[config.mk]
export PLATFORM = asap7
export DESIGN_NAME = breath_key_ctrl
export DESIGN_NICKNAME = d
export VERILOG_FILES = /design/src/rtl/breath_key_ctrl.sv
export SDC_FILE = /design/constraint.sdc
export NUM_CORES = 1
export LEC_CHECK = 0
export ABC_AREA = 1
export BUFFER_PORTS_ARGS = -buffer_cell BUFx4_ASAP7_75t_R
export CAP_MARGIN = 5
export CORE_MARGIN = 1
export CORE_UTILIZATION = 30
export CORNER = TC
export DETAILED_ROUTE_END_ITERATION = 10
export HOLD_SLACK_MARGIN = 2.0
export PLACE_DENSITY = 0.46
export SYNTH_ARGS = -nofsm -noshare
export SYNTH_HDL_FRONTEND = slang
export SYNTH_SLANG_ARGS = --single-unit
[constraint.sdc]
# times in ps, capacitances in fF
create_clock -name clk -period 270 [get_ports clk]
set_input_delay 54 -clock clk [delete_from_list [all_inputs] [get_ports clk]]
set_output_delay 54 -clock clk [all_outputs]
set_load 2 [all_outputs]
[src/rtl/breath_key_ctrl.sv]
// -----------------------------------------------------------------------------
// breath_key_ctrl
//
// Push-button front end for a breathing-LED stage. The raw, bouncy, active-low
// key is synchronized, debounced with a single saturating counter, and turned
// into two pulses: key_flag (short press accepted after CNT_MAX stable-low
// cycles) and long_flag (long press accepted after LONG_MAX stable-low cycles).
// A 4-state mode FSM steps OFF->SLOW->MID->FAST->OFF on key_flag and drops to
// OFF on long_flag. The mode is decoded into registered enable/speed outputs.
//
// Ports
//   clk        in   system clock (only clock in the block)
//   rst_n      in   synchronous active-low reset
//   key_in     in   raw push-button, active-low, asynchronous to clk
//   key_flag   out  one-cycle pulse per accepted short press
//   long_flag  out  one-cycle pulse per accepted long press
//   breath_en  out  high whenever the mode is not OFF
//   speed_sel  out  00 off, 01 slow, 10 mid, 11 fast
// -----------------------------------------------------------------------------
module breath_key_ctrl #(
    parameter int unsigned CNT_MAX  = 999_999,
    parameter int unsigned LONG_MAX = 99_999_999
) (
    input  logic       clk,
    input  logic       rst_n,
    input  logic       key_in,
    output logic       key_flag,
    output logic       long_flag,
    output logic       breath_en,
    output logic [1:0] speed_sel
);

    localparam int unsigned CW = $clog2(LONG_MAX + 1);

    localparam logic [CW-1:0] CNT_LAST  = CW'(CNT_MAX - 1);
    localparam logic [CW-1:0] LONG_LAST = CW'(LONG_MAX - 1);
    localparam logic [CW-1:0] LONG_TOP  = CW'(LONG_MAX);

    typedef enum logic [1:0] {
        ST_OFF  = 2'd0,
        ST_SLOW = 2'd1,
        ST_MID  = 2'd2,
        ST_FAST = 2'd3
    } state_t;

    logic          key_s1_q, key_s1_d;
    logic          key_s2_q, key_s2_d;
    logic [CW-1:0] cnt_q, cnt_d;
    logic          key_flag_q, key_flag_d;
    logic          long_flag_q, long_flag_d;
    state_t        state_q, state_d;
    logic          breath_en_q, breath_en_d;
    logic [1:0]    speed_sel_q, speed_sel_d;

    // Synchronizer and debounce counter. The counter saturates at LONG_MAX so
    // each threshold is crossed exactly once per held press; any high sample
    // (bounce or release) restarts the count from zero.
    always_comb begin
        key_s1_d    = key_in;
        key_s2_d    = key_s1_q;
        cnt_d       = '0;
        key_flag_d  = 1'b0;
        long_flag_d = 1'b0;
        if (!key_s2_q) begin
            cnt_d       = (cnt_q == LONG_TOP) ? cnt_q : cnt_q + CW'(1);
            key_flag_d  = (cnt_q == CNT_LAST);
            long_flag_d = (cnt_q == LONG_LAST);
        end
    end

    // Mode FSM next-state. key_flag and long_flag cannot be high together
    // since the long threshold lies strictly above the short one.
    always_comb begin
        state_d = state_q;
        if (key_flag_q) begin
            case (state_q)
                ST_OFF:  state_d = ST_SLOW;
                ST_SLOW: state_d = ST_MID;
                ST_MID:  state_d = ST_FAST;
                ST_FAST: state_d = ST_OFF;
                default: state_d = ST_OFF;
            endcase
        end else if (long_flag_q) begin
            state_d = ST_OFF;
        end
    end

    // Output decode, registered one cycle behind the state.
    always_comb begin
        breath_en_d = (state_q != ST_OFF);
        speed_sel_d = 2'b00;
        case (state_q)
            ST_OFF:  speed_sel_d = 2'b00;
            ST_SLOW: speed_sel_d = 2'b01;
            ST_MID:  speed_sel_d = 2'b10;
            ST_FAST: speed_sel_d = 2'b11;
            default: speed_sel_d = 2'b00;
        endcase
    end

    always_ff @(posedge clk) begin
        if (!rst_n) begin
            state_q <= ST_OFF;
        end else begin
            state_q <= state_d;
        end
    end

    always_ff @(posedge clk) begin
        if (!rst_n) begin
            key_s1_q    <= 1'b1;
            key_s2_q    <= 1'b1;
            cnt_q       <= '0;
            key_flag_q  <= 1'b0;
            long_flag_q <= 1'b0;
            breath_en_q <= 1'b0;
            speed_sel_q <= 2'b00;
        end else begin
            key_s1_q    <= key_s1_d;
            key_s2_q    <= key_s2_d;
            cnt_q       <= cnt_d;
            key_flag_q  <= key_flag_d;
            long_flag_q <= long_flag_d;
            breath_en_q <= breath_en_d;
            speed_sel_q <= speed_sel_d;
        end
    end

    assign key_flag  = key_flag_q;
    assign long_flag = long_flag_q;
    assign breath_en = breath_en_q;
    assign speed_sel = speed_sel_q;

endmodule
==> impl_metrics.json, run 1 <==
{
  "status": "finished, final reports clean",
  "overflow": 0,
  "critical-path-max-stage-delay_ps": 70,
  "port_buffers": 7,
  "synth_area_um2": 30.5,
  "ys_ff_latch": 36,
  "fin_skew_ps": 5.53,
  "grt_pass1_wl_um": 865,
  "grt_max_degree": 15,
  "async_flop_share_pct": 0,
  "rsz0062_at_grt": "false",
  "holdWs_ps": 11.5,
  "min_from": "rst_n",
  "gp_congestion": 0.541,
  "die_area_um2": 146,
  "drt_pass1_iterations": 2,
  "ir_drop_uv": 2810,
  "grt_pass1_vias": 1777,
  "relSlewSlack_pct": 79.3,
  "syn_avg_cell_area_um2": 0.123,
  "grt_usage_pct": 4.70,
  "hold_buffers": 0,
  "r2r_start": "cnt_q[3]",
  "p_per_area_nw_per_um2": 7870,
  "synth_fp_nets": 251,
  "netlist_top_cells_area": "DFFHQNx1 34%, NOR2x1 12%, NAND2x1 7.7%",
  "worstSetupEndpointType": "flip-flop",
  "antenna_cells": 0,
  "post_cts_resized": 0,
  "antenna_left": 0,
  "synth_commonest_cells": "41 x NOR2x1, 36 x DFFHQNx1, 33 x INVx1",
  "area_growth_pct": 13.6,
  "hold_viol": 0,
  "path_class": "flip-flop to flip-flop",
  "placementRows": 37,
  "worstSkewPairLatency_ps": 54,
  "drt_wl_total_um": 534,
  "report.final.slew_viol_count": 0,
  "drt_iter0_drc": 6,
  "die_h_um": 12.1,
  "yosysMostFrequentCell": "NOR2x1",
  "fin_crit_sh_pct": 94.0,
  "viasPerCell": 5.41,
  "fin_nets": 270,
  "m4_length_um": 17,
  "worstMarginPinSlew_ps": 66.1,
  "yosys_warnings": 1,
  "leakage_nw": 29.2,
  "period_needed_ps": 254,
  "yosysTopAreaCellShare_pct": 34.4,
  "cts_tree": "done",
  "synthCells": 248,
  "drive_above_1_share_pct": 27.6,
  "worstPathMaxFanout": 6,
  "hp-class": "input port to flip-flop",
  "num_vias": 1851,
  "worstPathArrival_ps": 297,
  "start_util_pct": 30.4,
  "wl_m2_um": 257,
  "ys_seq_area_share_pct": 34.4,
  "clock_sinks": 36,
  "core_area_um2": 100,
  "h-tree-depth": 2,
  "drc": 0,
  "dp_hpwl_um": 432,
  "clk_pin_slew_ps": 37,
  "startpoint": "cnt_q[3]",
  "io_pins": 8,
  "synth_top_cell_by_area": "DFFHQNx1",
  "start_kind": "flip-flop",
  "fin_tns_setup_ps": 0,
  "synth_ff_type": "DFFHQNx1",
  "fmax_mhz": 3940,
  "wl_per_cell_um": 1.56,
  "dieWidth_um": 12.1,
  "m3_length_um": 250,
  "cts_setup_buffers": 0,
  "numCtsBuffers": 5,
  "crit_slowest_cell": "DFFHQNx1",
  "synth.distinct_cells": 28,
  "cp.required_ps": 314,
  "setup-violations-final": 0,
  "clockBufferDepth": 2,
  "timing.max_cap.violations": 0,
  "clock_tree.root_cell": "BUFx2",
  "num-fill-cells": 526,
  "cp_cell_sequence": "NOR2x1 > NAND2x2 > NOR2x2 > NAND2x2 > INVx4 > AO21x1 > NOR2x2"
}
-- final timing paths --
check	endpoint	slack, ps	cells after the start
hold / removal	key_s2_q	11	2
setup / recovery	cnt_q[23]	16	7
setup reg to reg	cnt_q[23]	16	7
hold reg to reg	key_s2_q	46	1
-- critical path, delay by kind of cell (launching register included) --
family	cells	cell delay [ps]
and+or+nand+nor	5	125
DFF	1	70
AOI/OAI and AO/OA	1	29
buffers and inverters	1	16
-- flip-flops by register name, indices dropped and copies added (netlist names) --
register,count
key_s2_q,1
breath_en,1
long_flag,1
key_s1_q,1
cnt_q,27
key_flag,1
state_q,2
speed_sel,2
-- cell type report --
class	count	area (um^2)	area share [%]
sequential	36	10.5	30.3
clock inverter	1	0.102	0.294
multi-input combinational	171	17.9	51.6
clock buffer	7	0.773	2.23
inverter	37	1.74	5.01
timing repair buffer	16	1.50	4.33
tap	74	2.16	6.23
-- cells by family after synthesis --
group | synth area share [%]
simple gates | 39.1
compound gates | 15.9
flops | 34.4
buf+inv | 6.93
xor+xnor | 3.68
-- report_power, final --
part / internal, W / leakage, nW / total (W) / switching [W]
Sequential: 0.000157 / 7.88 / 0.000157 / 0.000000301
Combinational: 0.00000263 / 20.3 / 0.00000610 / 0.00000344
Clock: 0.0000522 / 1.08 / 0.000110 / 0.0000576
-- placed cells by master (no fill, tap or decap) --
cell type   n
AND3x1     12
OA31x2      1
OAI21x1     5
AND4x1      4
INVx2       2
BUFx4       7
XNOR2x2     3
INVx5       1
NAND2x1    27
NOR3x1      1
AO21x2      1
AO21x1     10
NAND2x2     5
BUFx10      2
INVx1      33
AND2x4      1
OA211x2     2
OA21x2      6
AOI21x1    19
BUFx2       5
AND2x2     12
NAND3x1     4
OR4x1       1
NOR2x2     11
OR3x1       1
BUFx3       9
NOR2x1     41
INVx4       2
DFFHQNx1   36
XOR2x2      4
-- layer usage --
layer	track usage, %	up-vias	part of all wire [%]
M5	1.17	0	1.7
M3	9.07	33	47
M2	11.3	994	48
M4	1.41	9	3.2
M7	0	-	0
M6	0	0	0
M1	-	815	-
-- stage by stage --
| stage | instance area [um^2] | cells | total power, W | worst slack [ps] | utilization (%) |
|---|---|---|---|---|---|
| finish | 34.7 | 342 | 0.000273 | 16.1 | 34.5 |
| global route | 34.7 | 342 | 0.000281 | 3.89 | 34.5 |
| CTS | 34.7 | 342 | 0.000277 | 15.1 | 34.5 |
| detailed placement | 33.8 | 334 | 0.000170 | 16.2 | 33.7 |
| global placement | 33.8 | 334 | 0.000170 | 15.2 | 33.7 |
| floorplan | 30.5 | 248 | 0.000169 | 28.8 | - |
Note: power is estimated with default switching activity, not from simulation.
==> run 2: changes to the inputs <==
--- a/config.mk
+++ b/config.mk
@@ -14,6 +14,7 @@
 export DETAILED_ROUTE_END_ITERATION = 10
 export HOLD_SLACK_MARGIN = 2.0
 export PLACE_DENSITY = 0.46
+export REMOVE_ABC_BUFFERS = 1
 export SYNTH_ARGS = -nofsm -noshare
 export SYNTH_HDL_FRONTEND = slang
 export SYNTH_SLANG_ARGS = --single-unit
==> impl_metrics.json, run 2 (synthesis results as in run 1) <==
{
  "status": "finished, final reports clean",
  "layout_commonest_cell": "NOR2x1",
  "leakage_nw": 29.7,
  "timing.max_cap.violations": 0,
  "largest_register_ffs": 27,
  "layout_common_cells": "41 x NOR2x1, 36 x DFFHQNx1, 33 x INVx1",
  "fin_tns_setup_ps": 0,
  "m3_length_um": 263,
  "r2r_start": "cnt_q[8]",
  "viasPerCell": 5.38,
  "clk_pin_slew_ps": 37,
  "fin_total_pwr_w": 0.000274,
  "grt_usage_pct": 4.70,
  "sw_frac_of_total_pct": 22.7,
  "clock_sinks": 36,
  "ir_drop_uv": 1760,
  "critical-path-max-stage-delay_ps": 87,
  "worstPathMaxFanout": 6,
  "clock_tree.root_cell": "BUFx2",
  "drive_above_1_share_pct": 28.1,
  "hp-class": "input port to flip-flop",
  "start_kind": "flip-flop",
  "hold_buffers": 0,
  "fin_skew_ps": 6.69,
  "grt_pass1_wl_um": 875,
  "worstSetupEndpointType": "flip-flop",
  "power_frac_comb_pct": 2.2,
  "num-fill-cells": 521,
  "fmax_mhz": 3940,
  "holdWs_ps": 11.4,
  "final_area_um2": 34.8,
  "crit_slowest_cell": "DFFHQNx1",
  "placementRows": 37,
  "drt_pass1_iterations": 3,
  "port_buffers": 7,
  "p_per_area_nw_per_um2": 7860,
  "die_area_um2": 146,
  "dpl_cell_area_um2": 34.0,
  "startpoint": "cnt_q[8]",
  "hold_viol": 0,
  "report.final.slew_viol_count": 0,
  "start_util_pct": 30.4,
  "grt_max_degree": 15,
  "h-tree-depth": 2,
  "wl_per_cell_um": 1.58,
  "setup-violations-final": 0,
  "wl_m2_um": 254,
  "overflow": 0,
  "worstPathArrival_ps": 298,
  "topRoutingLayerUsed": "M5",
  "cts_tree": "done",
  "min_from": "rst_n",
  "grt_pass1_vias": 1783,
  "path_class": "flip-flop to flip-flop",
  "rsz0062_at_grt": "false",
  "cp.required_ps": 314,
  "drt_wl_total_um": 543,
  "gp_congestion": 0.535,
  "antenna_left": 0,
  "p_seq_share_pct": 57.4,
  "p_switching_w": 0.0000621,
  "clockBufferDepth": 2,
  "worstSkewPairLatency_ps": 55,
  "worstMarginPinSlew_ps": 74.0,
  "drc": 0,
  "post_cts_resized": 0,
  "antenna_cells": 0,
  "core_area_um2": 100,
  "regMostFlops": "cnt_q",
  "period_needed_ps": 254,
  "die_h_um": 12.1,
  "drt_iter0_drc": 40,
  "m4_length_um": 16,
  "num_vias": 1851,
  "cp_cell_sequence": "NOR2x2 > NAND2x2 > NOR2x1 > NAND2x2 > INVx4 > AO21x1 > NOR2x2",
  "area_growth_pct": 14.2,
  "power_frac_clock_pct": 40.4,
  "intPower_w": 0.000212,
  "numCtsBuffers": 5,
  "cts_setup_buffers": 0,
  "fin_nets": 272,
  "fin_crit_sh_pct": 94.0,
  "dieWidth_um": 12.1,
  "relSlewSlack_pct": 76.9,
  "io_pins": 8,
  "dp_hpwl_um": 446
}
==> run 2: cell count changes in the layout (fill, tap and decap cells not counted) <==
cell and change:
BUFx3 +2
==> run 2: worst paths after layout <==
kind                                   to  slack [ps]  cells past startpoint
worst max-delay path            cnt_q[23]          16                      7
worst min-delay path             key_s2_q          11                      2
worst max register to register  cnt_q[23]          16                      7
worst min register to register   key_s2_q          45                      1
==> run 2: through the flow <==
step | setup slack, ps | std cells | util (%)
floorplan | 22.3 | 244 | -
global placement | 17.7 | 336 | 33.8
detailed placement | 16.2 | 336 | 33.8
CTS | 17.3 | 344 | 34.7
global route | 6.45 | 344 | 34.7
finish | 16.2 | 344 | 34.7
==> run 2: cell type report <==
class | count | area (um^2) | share of cell area (%)
multi-input combinational | 171 | 17.9 | 51.4
sequential | 36 | 10.5 | 30.1
tap | 74 | 2.16 | 6.20
inverter | 37 | 1.74 | 4.98
timing repair buffer | 18 | 1.68 | 4.81
clock buffer | 7 | 0.773 | 2.22
clock inverter | 1 | 0.102 | 0.293
==> run 2: metal layers <==
metal | vias to the layer above | global-route usage (%)
M1 | 819 | -
M2 | 992 | 11.3
M3 | 36 | 9.36
M4 | 4 | 1.00
M5 | 0 | 1.17
M6 | 0 | 0
M7 | - | 0
==> run 2: power by group through the flow <==
stage / clock (W) / combinational [W] / sequential (W)
after floorplan: 0 / 0.00000399 / 0.000164
after CTS: 0.000113 / 0.00000618 / 0.000157
after detailed placement: 0 / 0.00000615 / 0.000164
after global placement: 0 / 0.00000618 / 0.000164
final: 0.000111 / 0.00000610 / 0.000157
after global routing: 0.000117 / 0.00000644 / 0.000157
==> run 2: worst max-delay path, delay by kind of cell, from the launching register on <==
kind                   cells  cell delay [ps]
AOI/OAI and AO/OA          1               29
buffers and inverters      1               15
DFF                        1               87
and+or+nand+nor            5              112
